**src/rtl/rv32i_types.sv**
```systemverilog
// Shared RV32I types: L2 physical-memory adaptor state, line and beat widths.
package rv32i_types;

    localparam int LINE_BITS = 256;
    localparam int BEAT_BITS = 64;
    localparam int BEATS     = LINE_BITS / BEAT_BITS;
    localparam int CNT_BITS  = $clog2(BEATS);

    typedef logic [LINE_BITS-1:0] cacheline_t;
    typedef logic [BEAT_BITS-1:0] beat_t;
    typedef logic [CNT_BITS-1:0]  beat_idx_t;

    typedef enum logic [1:0] {
        IDLE,
        RD_BURST,
        WR_BURST,
        RESP
    } pmem_state_e;

endpackage

```
**src/rtl/l2_line_buffer.sv**
```systemverilog
// Cacheline register with full-line load and beat-indexed write/read slices.
module l2_line_buffer
    import rv32i_types::*;
(
    input  logic       clk,
    input  logic       rst,
    input  logic       load_i,
    input  cacheline_t line_i,
    input  logic       beat_we_i,
    input  beat_idx_t  idx_i,
    input  beat_t      beat_i,
    output cacheline_t line_o,
    output beat_t      beat_o
);

    cacheline_t line_q;

    always_ff @(posedge clk) begin
        if (!rst) begin
            line_q <= '0;
        end else if (load_i) begin
            line_q <= line_i;
        end else if (beat_we_i) begin
            line_q[idx_i*BEAT_BITS +: BEAT_BITS] <= beat_i;
        end
    end

    assign line_o = line_q;
    assign beat_o = line_q[idx_i*BEAT_BITS +: BEAT_BITS];

endmodule

```
**src/rtl/l2_pmem_adaptor.sv**
```systemverilog
// L2 pmem handshake to 4-beat 64-bit burst bus; line read/write adaptor.
// Optional watchdog abort with sticky pmem_err: define L2_PMEM_TIMEOUT_EN.
module l2_pmem_adaptor
    import rv32i_types::*;
#(
    parameter int unsigned TIMEOUT_CYCLES = 1024
) (
    input  logic        clk,
    input  logic        rst,
    input  logic        pmem_read,
    input  logic        pmem_write,
    input  logic [31:0] pmem_address,
    input  cacheline_t  pmem_wdata,
    output cacheline_t  pmem_rdata,
    output logic        pmem_resp,
    output logic [31:0] burst_address,
    output logic        burst_read,
    output logic        burst_write,
    output beat_t       burst_wdata,
    input  beat_t       burst_rdata,
    input  logic        burst_resp,
    output logic        pmem_err
);

    localparam beat_idx_t LAST = beat_idx_t'(BEATS - 1);

    pmem_state_e state_q;
    beat_idx_t   cnt_q;
    logic        resp_q;
    logic        rd_q;
    logic        wr_q;
    logic [31:0] addr_q;
    cacheline_t  rdata_q;

    logic        accept;
    logic        buf_we;
    logic        timeout;
    cacheline_t  buf_src;
    cacheline_t  buf_line;
    cacheline_t  merged;
    beat_t       buf_beat;

    assign accept  = (state_q == IDLE) && (pmem_write || pmem_read);
    assign buf_we  = (state_q == RD_BURST) && burst_resp;
    // Reads start from the last delivered line so aborted slices keep it.
    assign buf_src = pmem_write ? pmem_wdata : rdata_q;

    l2_line_buffer u_buf (
        .clk       (clk),
        .rst       (rst),
        .load_i    (accept),
        .line_i    (buf_src),
        .beat_we_i (buf_we),
        .idx_i     (cnt_q),
        .beat_i    (burst_rdata),
        .line_o    (buf_line),
        .beat_o    (buf_beat)
    );

    always_comb begin
        merged = buf_line;
        if (burst_resp) begin
            merged[cnt_q*BEAT_BITS +: BEAT_BITS] = burst_rdata;
        end
    end

`ifdef L2_PMEM_TIMEOUT_EN
    localparam int WD_BITS = $clog2(TIMEOUT_CYCLES + 1);
    localparam logic [WD_BITS-1:0] WD_LAST =
        WD_BITS'(TIMEOUT_CYCLES - 1);

    logic [WD_BITS-1:0] wd_q;
    logic               err_q;
    logic               in_burst;

    assign in_burst = (state_q == RD_BURST) ||
                      (state_q == WR_BURST);
    assign timeout  = in_burst && !burst_resp &&
                      (wd_q == WD_LAST);

    always_ff @(posedge clk) begin
        if (!rst) begin
            wd_q  <= '0;
            err_q <= 1'b0;
        end else begin
            if (!in_burst || burst_resp) begin
                wd_q <= '0;
            end else if (!timeout) begin
                wd_q <= wd_q + 1'b1;
            end
            if (timeout) begin
                err_q <= 1'b1;
            end
        end
    end

    assign pmem_err = err_q;
`else
    assign timeout  = 1'b0;
    assign pmem_err = 1'b0;
`endif

    always_ff @(posedge clk) begin
        if (!rst) begin
            state_q <= IDLE;
            cnt_q   <= '0;
            resp_q  <= 1'b0;
            rd_q    <= 1'b0;
            wr_q    <= 1'b0;
            addr_q  <= '0;
            rdata_q <= '0;
        end else begin
            resp_q <= 1'b0;
            unique case (state_q)
                IDLE: begin
                    if (pmem_write) begin
                        addr_q  <= {pmem_address[31:5], 5'b0};
                        wr_q    <= 1'b1;
                        state_q <= WR_BURST;
                    end else if (pmem_read) begin
                        addr_q  <= {pmem_address[31:5], 5'b0};
                        rd_q    <= 1'b1;
                        state_q <= RD_BURST;
                    end
                end
                RD_BURST: begin
                    if (burst_resp) begin
                        if (cnt_q == LAST) begin
                            rd_q    <= 1'b0;
                            resp_q  <= 1'b1;
                            rdata_q <= merged;
                            state_q <= RESP;
                        end else begin
                            cnt_q <= cnt_q + 1'b1;
                        end
                    end else if (timeout) begin
                        rd_q    <= 1'b0;
                        resp_q  <= 1'b1;
                        rdata_q <= merged;
                        state_q <= RESP;
                    end
                end
                WR_BURST: begin
                    if (burst_resp) begin
                        if (cnt_q == LAST) begin
                            wr_q    <= 1'b0;
                            resp_q  <= 1'b1;
                            state_q <= RESP;
                        end else begin
                            cnt_q <= cnt_q + 1'b1;
                        end
                    end else if (timeout) begin
                        wr_q    <= 1'b0;
                        resp_q  <= 1'b1;
                        state_q <= RESP;
                    end
                end
                RESP: begin
                    cnt_q   <= '0;
                    state_q <= IDLE;
                end
                default: state_q <= IDLE;
            endcase
        end
    end

    assign pmem_rdata    = rdata_q;
    assign pmem_resp     = resp_q;
    assign burst_address = addr_q;
    assign burst_read    = rd_q;
    assign burst_write   = wr_q;
    assign burst_wdata   = buf_beat;

endmodule

```
**config.mk**
```make
export PLATFORM = asap7
export DESIGN_NAME = l2_pmem_adaptor
export DESIGN_NICKNAME = d
export VERILOG_FILES = /design/src/rtl/rv32i_types.sv /design/src/rtl/l2_line_buffer.sv /design/src/rtl/l2_pmem_adaptor.sv
export SDC_FILE = /design/constraint.sdc
export NUM_CORES = 1
export LEC_CHECK = 0
export BUFFER_PORTS_ARGS = -buffer_cell BUFx2_ASAP7_75t_R
export CORE_ASPECT_RATIO = 0.75
export CORE_MARGIN = 1
export CORE_UTILIZATION = 61
export CORNER = TC
export CTS_CLUSTER_DIAMETER = 40
export DETAILED_ROUTE_END_ITERATION = 10
export PLACE_DENSITY = 0.88
export SYNTH_ARGS = -nofsm -noshare
export SYNTH_HDL_FRONTEND = slang
export SYNTH_HIERARCHICAL = 1
export SYNTH_MINIMUM_KEEP_SIZE = 0
export SYNTH_SLANG_ARGS = --single-unit
```
**constraint.sdc**
```tcl
# times in ps, capacitances in fF
create_clock -name clk -period 560 [get_ports clk]
set_input_delay 112 -clock clk [delete_from_list [all_inputs] [get_ports clk]]
set_output_delay 112 -clock clk [all_outputs]
set_load 1 [all_outputs]
```
Word level (Yosys, flattened, before mapping)
Cells that the tools add are included.

word-level totals
  input port bits = 357
  flip-flop bits (word level) = 551

operators by class
  add/subtract/negate cells = 2
  shift-type cells = 3
  mux-type cells = 24
  reduce and logical (&&, ||, !) cells = 17
  equality and inequality tests = 15

operators by type and width
  cell                         number
  $mux W256                    5
  $bwmux W256                  1
  $shift A64 B34 Y256 const A  1
  $shiftx A256 B9 Y64          1
  $shiftx A64 B34 Y256         1
  $mux W32                     2
  $neg A8 Y34                  1
  $ne A2 B2 Y1 const B         7
  $mux W2                      6
  $reduce_and A3 Y1            4
  $reduce_bool A2 Y1           5
  $eq A2 B2 Y1 const B         3
  $mux W1                      6
  $ne A2 B1 Y1 const B         3
  $pmux W2 S3                  1
  $reduce_and A5 Y1            1
  $pmux W1 S2                  2
  $pmux W2 S2                  1
  $reduce_and A4 Y1            1
  $ne A3 B3 Y1 const B         1
  $add A2 B1 Y2 const B        1
  $eq A2 B1 Y1 const B         1
  $logic_and A1 B1 Y1          2
  $logic_not A2 Y1             1
  other kinds (3)              3

Logic depth before layout (Yosys ltp)
Gate-level depths: netlist of run 1.

  depth in word-level cells = 5
  mapped depth = 11
  depth with buffers taken out = 6

Hierarchy
The synthesis of run 1 kept the hierarchy.

modules (own cells, without submodules)
  module           area an instance (um^2)  cells an instance  instances
  l2_pmem_adaptor  250.470                  2204               1
  l2_line_buffer   215.390                  1820               1

Worst setup path after synthesis of run 1
Ideal clock, no wire load.

  kind = input-to-reg
  start point = input pmem_write
  end point = register u_buf.line_q[128] (netlist: u_buf/line_o[128])
  cell stages on the path = 10
  setup time = 20.1 ps
  arrival = 376.2 ps
  setup slack = 163.7 ps
  cell sequence = BUFx3 > OAI21x1 > INVx4 > BUFx12f > BUFx3 > INVx1 > BUFx2 > BUFx2 > OA21x2 > OA211x2

on the way
  word-level cells in the longest chain between the ends = 3
  elaborated cells on any way between the ends = 5
  classes of those cells = 2 x mux; 3 x reduce/logical

ends and longest elaborated chain
  what                                             RTL line               RTL
  start: declaration                               l2_pmem_adaptor.sv:11  input logic pmem_write,
  $logic_or A1 B1 Y1 *                             l2_pmem_adaptor.sv:43  assign accept = (state_q == IDLE) && (pmem_write || pmem_read);
  $logic_and A1 B1 Y1 *                            l2_pmem_adaptor.sv:43
  named net accept                                 l2_pmem_adaptor.sv:35  logic accept;
  $mux W256 or $reduce_bool A2 Y1 (tied branches)  --
  end signal: assignment                           l2_line_buffer.sv:22   line_q <= line_i;
  end signal: indexed assignment                   l2_line_buffer.sv:24   line_q[idx_i*BEAT_BITS +: BEAT_BITS] <= beat_i;
  end: declaration                                 l2_line_buffer.sv:16   cacheline_t line_q;

The timed path passes the listed nets; every way through them passes the cells marked *.
A chain may end at the register's enable or synchronous reset.

Worst setup path in the final report of run 1
  start point = register cnt_q[0]
  end point = output burst_wdata[7]

on the way
  word-level cells in the longest chain between the ends = 1

ends and longest elaborated chain
  what                      RTL line                RTL
  start: declaration        l2_pmem_adaptor.sv:28   beat_idx_t cnt_q;
  start signal: assignment  l2_pmem_adaptor.sv:134  cnt_q <= cnt_q + 1'b1;
  start signal: assignment  l2_pmem_adaptor.sv:150  cnt_q <= cnt_q + 1'b1;
  $shiftx A256 B9 Y64       l2_line_buffer.sv:29    assign beat_o = line_q[idx_i*BEAT_BITS +: BEAT_BITS];
  end: declaration          l2_pmem_adaptor.sv:19   output beat_t burst_wdata,

Every way passes these cells.

==> reports/results.ini, run 1 <==
[yosys]
synth_most_common_cell=INVx1
netlist.area_leader.share_pct=34.2
ys.flop_type=DFFHQNx1
async_flop_share_pct=0
synthesis.area_sq_um=466
synthCells=4024
synth_top_cell_by_area=DFFHQNx1
synth_common_cells=INVx1 (550), DFFHQNx1 (546), OA211x2 (542), AO21x1 (451), BUFx2 (429)
synthTopCellsByArea=DFFHQNx1 (34%), OA211x2 (14%), AO21x1 (8.5%)
ys_ff_latch=546
synth.avg_cell_area_sq_um=0.116
synth_seq_area_share_pct=34.2
yosysWarnings=33
synth.distinct_cells=29

[global_route]
grt_pass1_vias=35800
overflow=0
grt_max_degree=198
track_usage_pct=18.5
grt_first_pass_wirelength_um=20800

[cts]
cts_max_level=1
ctsHoldBuffers=0
cts_tree=built
clockBufferDepth=3
cts-root-buf=BUFx8
ctsResizeCount=0
path_clk_slew_ps=21
cts_post_setup_buffers_inserted=0
clock_sinks=546
clock_latency_ps=105
cts_buffers=29

[detailed_routing]
maxUsedRoutingLayer=M7
first_iter_violations=1393
ant_nets=0
routed_via_density=9.16
drt-m2-wl_um=4460
wl_m3_um=6210
post-route-drc-count=0
wire_per_inst_um=3.12
wirelength_um=14400
route.m4.wl_um=2950
drtPass1Iterations=7
num_vias=42200

[power]
leakage_nw=500
p_int_mw=2.08
seq_power_share_pct=44.4
power_frac_clock_pct=30.4
vdd_drop_max_mv=3.05
switching_share_pct=29.0
switchingPower_mw=0.850
power.total_mw=2.93
p_comb_share_pct=25.3
power_density_mw_per_mm2=5730

[setup_path]
crit_path_start_kind=flop
path_class=reg -> out
arrival_ps=416
crit_required_ps=448
cp_slowest_cell=DFFHQNx3
end_kind=output pin
crit_start=cnt_q[0]
slowest_delay_ps=77
r2r_start=cnt_q[1]
path_max_fanout=48
path_cells=INVx4 > INVx3 > BUFx6f > OA211x2 > AO21x1 > BUFx2

[outcome]
violations=max-slew violations
outcome=finished, violations left

[floorplanning]
die_x_um=33.9
row_count=88
fp.dieArea_sq_um=879
start_util_pct=61.5
die_y_um=25.9
pin_count=713
core_area_sq_um=757

[final_layout]
finalInstanceArea_sq_um=511
drive_gt1_share_pct=51.4
nNetsFinal=4720
syn_to_final_growth_pct=9.74
antenna_cells=0

[timing]
relSlewSlack_pct=-5.75
tightestPinTransition_ps=338
grt_setup_unrepaired=false
hold_viol_final=0
setup_violations=0
setup_ws_ps=31.8
setup_tns_ps=0
max_freq_mhz=1890
maxSlewViolCount=27
clock_skew_ps=10.8
finalCritPeriodShare_pct=94.3
period_needed_ps=528

[min_path]
hold_start=pmem_address[28]
min_path_type=in -> reg

[placed_design]
io_buffers=701
dpl_cell_area_sq_um=498
place_ws_ps=116
gp_congestion=0.619
dpl.hpwl_um=8960

[job]
drv_cap=0

[flip-flops by register name, indices dropped and copies added, names as in the netlist]
| name | cells |
|---|---|
| state_q | 2 |
| burst_address | 27 |
| pmem_resp | 1 |
| cnt_q | 2 |
| burst_read | 1 |
| pmem_rdata | 256 |
| u_buf/line_o | 256 |
| burst_write | 1 |
[layout by cell type (no fill, tap or decap), types with 2 or more instances in the layout]
cell / count
INVx5: 4
OR2x2: 221
BUFx4f: 3
DFFHQNx1: 542
INVx4: 6
NOR2x1: 65
OR4x1: 67
DFFHQNx3: 3
NAND2x1: 65
AND5x1: 62
INVx1: 542
INVx3: 3
AO31x2: 2
BUFx8: 4
AO21x1: 450
INVx2: 2
BUFx3: 33
AND2x2: 383
BUFx16f: 27
BUFx6f: 31
OAI21x1: 2
OA211x2: 542
AND3x1: 4
OR5x1: 322
AND4x1: 3
BUFx24: 4
TIELOx1: 6
BUFx2: 704
OA21x2: 260
BUFx10: 13
[per-layer routing]
layer | global-route usage, % | up-vias
M7 | 0.185 | -
M6 | 0.0495 | 8
M5 | 5.17 | 12
M4 | 7.99 | 742
M3 | 33.4 | 5283
M2 | 44.3 | 21300
M1 | - | 14800
[per-stage QoR]
stage	instances	utilization, %	hold WS (ps)
2_1_floorplan	4029	-	71.5
3_3_place_gp	4551	65.7	69.6
3_5_place_dp	4551	65.7	70.4
4_1_cts	4603	67.4	29.4
5_1_grt	4605	67.5	29.3
6_report	4605	67.5	34.0
[cell families (layout without fill, tap and decap cells)]
group | after synthesis | after routing | synth area share, %
other | 1 | 6 | 0.00939
and+or+nand+nor | 1194 | 1194 | 25.1
buffers and inverters | 1024 | 1379 | 12.8
xor gates and xnor gates | 1 | 1 | 0.0344
DFF | 546 | 546 | 34.2
AOI/OAI and AO/OA | 1258 | 1258 | 27.9
[cell type report]
type	count	area, sq um
multi-input combinational	2453	247
inverter	553	24.6
tap	221	6.44
fill	3785	246
timing repair buffer	774	60.8
clock inverter	6	0.714
sequential	546	159
tie	6	0.262
clock buffer	46	12.1
[worst max-delay path, delay by kind of cell, from the launching register on]
family                 cells  cell delay, ps
buffers and inverters      4             123
AO/OA/AOI/OAI              2              84
flip-flops                 1              77
[path summary, 6_finish.rpt]
check / to / slack (ps) / depth (start not counted)
setup / recovery: burst_wdata[7] / 32 / 6
hold reg to reg: burst_write / 71 / 2
hold / removal: burst_address[28] / 34 / 2
setup reg to reg: pmem_rdata[160] / 70 / 5
[power by group through the flow]
stage                     clock network (mW)  registers, mW  logic [mW]
final                                  0.889           1.30       0.740
after global routing                   0.911           1.30       0.760
after CTS                              0.879           1.30       0.721
after detailed placement                   0           1.34       0.717
after global placement                     0           1.34       0.713
after floorplan                            0           1.33       0.582
(Power assumes the default switching activity.)
==> inputs of run 2 (changes only) <==
--- a/config.mk
+++ b/config.mk
@@ -5,14 +5,15 @@
 export SDC_FILE = /design/constraint.sdc
 export NUM_CORES = 1
 export LEC_CHECK = 0
+export ABC_AREA = 1
 export BUFFER_PORTS_ARGS = -buffer_cell BUFx2_ASAP7_75t_R
 export CORE_ASPECT_RATIO = 0.75
 export CORE_MARGIN = 1
-export CORE_UTILIZATION = 61
+export CORE_UTILIZATION = 63
 export CORNER = TC
 export CTS_CLUSTER_DIAMETER = 40
 export DETAILED_ROUTE_END_ITERATION = 10
-export PLACE_DENSITY = 0.88
+export PLACE_DENSITY = 0.89
 export SYNTH_ARGS = -nofsm -noshare
 export SYNTH_HDL_FRONTEND = slang
 export SYNTH_HIERARCHICAL = 1
==> run 2 against run 1 <==
  * The run ends with max-slew violations, negative setup slack unresolved
  * Sequential share of layout area down 4.8 points
  * Core utilization up 2.1 points
  * Worst hold slack worse by 7.7 ps
  * Power up 96%
  * Fmax down 6.1%
  * Sequential cell count unchanged
  * Global-route usage down 1.2 points
  * Critical path depth unchanged
  * Synthesized area up 19%
  * Largest cell class unchanged
==> reports/results.ini, run 2 <==
[yosys]
synth_common_cells=NOR2x1 (801), INVx1 (679), NAND2x1 (658), OAI21x1 (618), DFFHQNx1 (546)
synthesis.area_sq_um=552
synth_top_cell_by_area=DFFHQNx1
yosysWarnings=33
synth.distinct_cells=25
netlist.area_leader.share_pct=28.8
synth_seq_area_share_pct=28.8
async_flop_share_pct=0
ys.flop_type=DFFHQNx1
synthCells=4943
synth.avg_cell_area_sq_um=0.112
synth_most_common_cell=NOR2x1
ys_ff_latch=546
synthTopCellsByArea=DFFHQNx1 (29%), OAI21x1 (13%), NOR2x1 (13%)

[placed_design]
place_ws_ps=53.4
dpl_cell_area_sq_um=589
dpl.hpwl_um=10100
io_buffers=701
gp_congestion=0.599

[job]
drv_cap=0

[timing]
fin_worst_hold_slack_ps=26.3
clock_skew_ps=13.0
setup_ws_ps=-2.45
maxSlewViolCount=37
grt_setup_unrepaired=false
hold_viol_final=0
relSlewSlack_pct=-12.1
period_needed_ps=562
tightestPinTransition_ps=359
setup_violations=2
finalCritPeriodShare_pct=100
max_freq_mhz=1780

[power]
vdd_drop_max_mv=7.53
leakage_nw=535
power.total_mw=5.74
power_density_mw_per_mm2=9520

[cts]
clock_latency_ps=108
cts_post_setup_buffers_inserted=0
ctsResizeCount=0
cts-root-buf=BUFx8
clock_sinks=546
clockBufferDepth=3
cts_max_level=1
cts_buffers=30
path_clk_slew_ps=20
ctsHoldBuffers=0
cts_tree=built

[floorplanning]
core_area_sq_um=866
die_y_um=27.6
pin_count=713
row_count=94
fp.dieArea_sq_mm=0.00100
start_util_pct=63.8
die_x_um=36.2

[setup_path]
path_max_fanout=48
end_kind=output pin
path_class=reg -> out
arrival_ps=450
crit_required_ps=448
crit_path_start_kind=flop

[global_route]
track_usage_pct=17.3
overflow=0
grt_first_pass_wirelength_um=22000
grt_max_degree=134
grt_pass1_vias=39600

[final_layout]
antenna_cells=0
syn_to_final_growth_pct=9.23
fin_util_pct=69.6
layout.area.seq_sq_um=159
finalInstanceArea_sq_um=603
mostFrequentLayoutCell=NOR2x1
most-common-layout-cells=NOR2x1 (801), BUFx2 (702), INVx1 (676)
nNetsFinal=5725
drive_gt1_share_pct=21.9
fillers=4358
multiInputGateArea_sq_um=330

[detailed_routing]
drt-m2-wl_um=4830
wl_m3_um=6900
wire_per_inst_um=2.66
ant_nets=0
drtPass1Iterations=4
num_vias=44000
wirelength_um=15000
route.m4.wl_um=2520
routed_via_density=7.82
post-route-drc-count=0
maxUsedRoutingLayer=M7
first_iter_violations=715

[outcome]
violations=max-slew violations, negative setup slack
outcome=finished, violations left

[min_path]
min_path_type=in -> reg

==> run 2: where the power goes <==
part	leakage, nW	switching, mW	internal [mW]
registers	121	0.117	1.61
clock network	19.7	0.437	0.460
logic	394	2.06	1.06
==> run 2: final cells by class <==
class	count	share of cell area [%]
multi-input combinational	3311	54.8
timing repair buffer	784	10.4
clock inverter	10	0.179
tap	236	1.14
inverter	689	5.05
tie	6	0.0435
clock buffer	45	2.00
sequential	546	26.4
==> run 2: final timing paths <==
check	from	to	slack [ps]	cells past startpoint
worst min-delay path	pmem_address[31]	burst_address[31]	26	3
worst max register to register	cnt_q[1]	pmem_rdata[217]	64	6
worst min register to register	burst_address[24]	burst_address[24]	58	1
worst max-delay path	cnt_q[0]	burst_wdata[30]	-2	6
==> run 2: stage by stage <==
step | cells | TNS [ps]
global placement | 5569 | 0
global route | 5627 | 0
detailed placement | 5569 | 0
finish | 5627 | -3.37
floorplan | 4948 | 0
CTS | 5624 | 0
==> run 2: logic make-up (layout without fill, tap and decap cells) <==
logic type	Yosys count	in the layout	share of synthesized area [%]
simple gates	1663	1663	26.4
other cells	1	6	0.00792
compound gates	1647	1647	33.4
buf+inv	1085	1528	11.3
flops	546	546	28.8
xor+xnor	1	1	0.0290
==> run 2: critical path, stage by stage (launching register included) <==
cell and delay [ps]:
DFFHQNx1 81, INVx2 42, NOR2x2 26, BUFx6f 34, AOI22x1 45, NAND2x1 23, BUFx2 23
==> run 2: layer usage <==
| layer | vias to the layer above | global-route usage (%) |
|---|---|---|
| M1 | 16400 | - |
| M2 | 23100 | 40.3 |
| M3 | 3890 | 34.0 |
| M4 | 586 | 5.88 |
| M5 | 6 | 4.31 |
| M6 | 2 | 0 |
| M7 | - | 0.0614 |
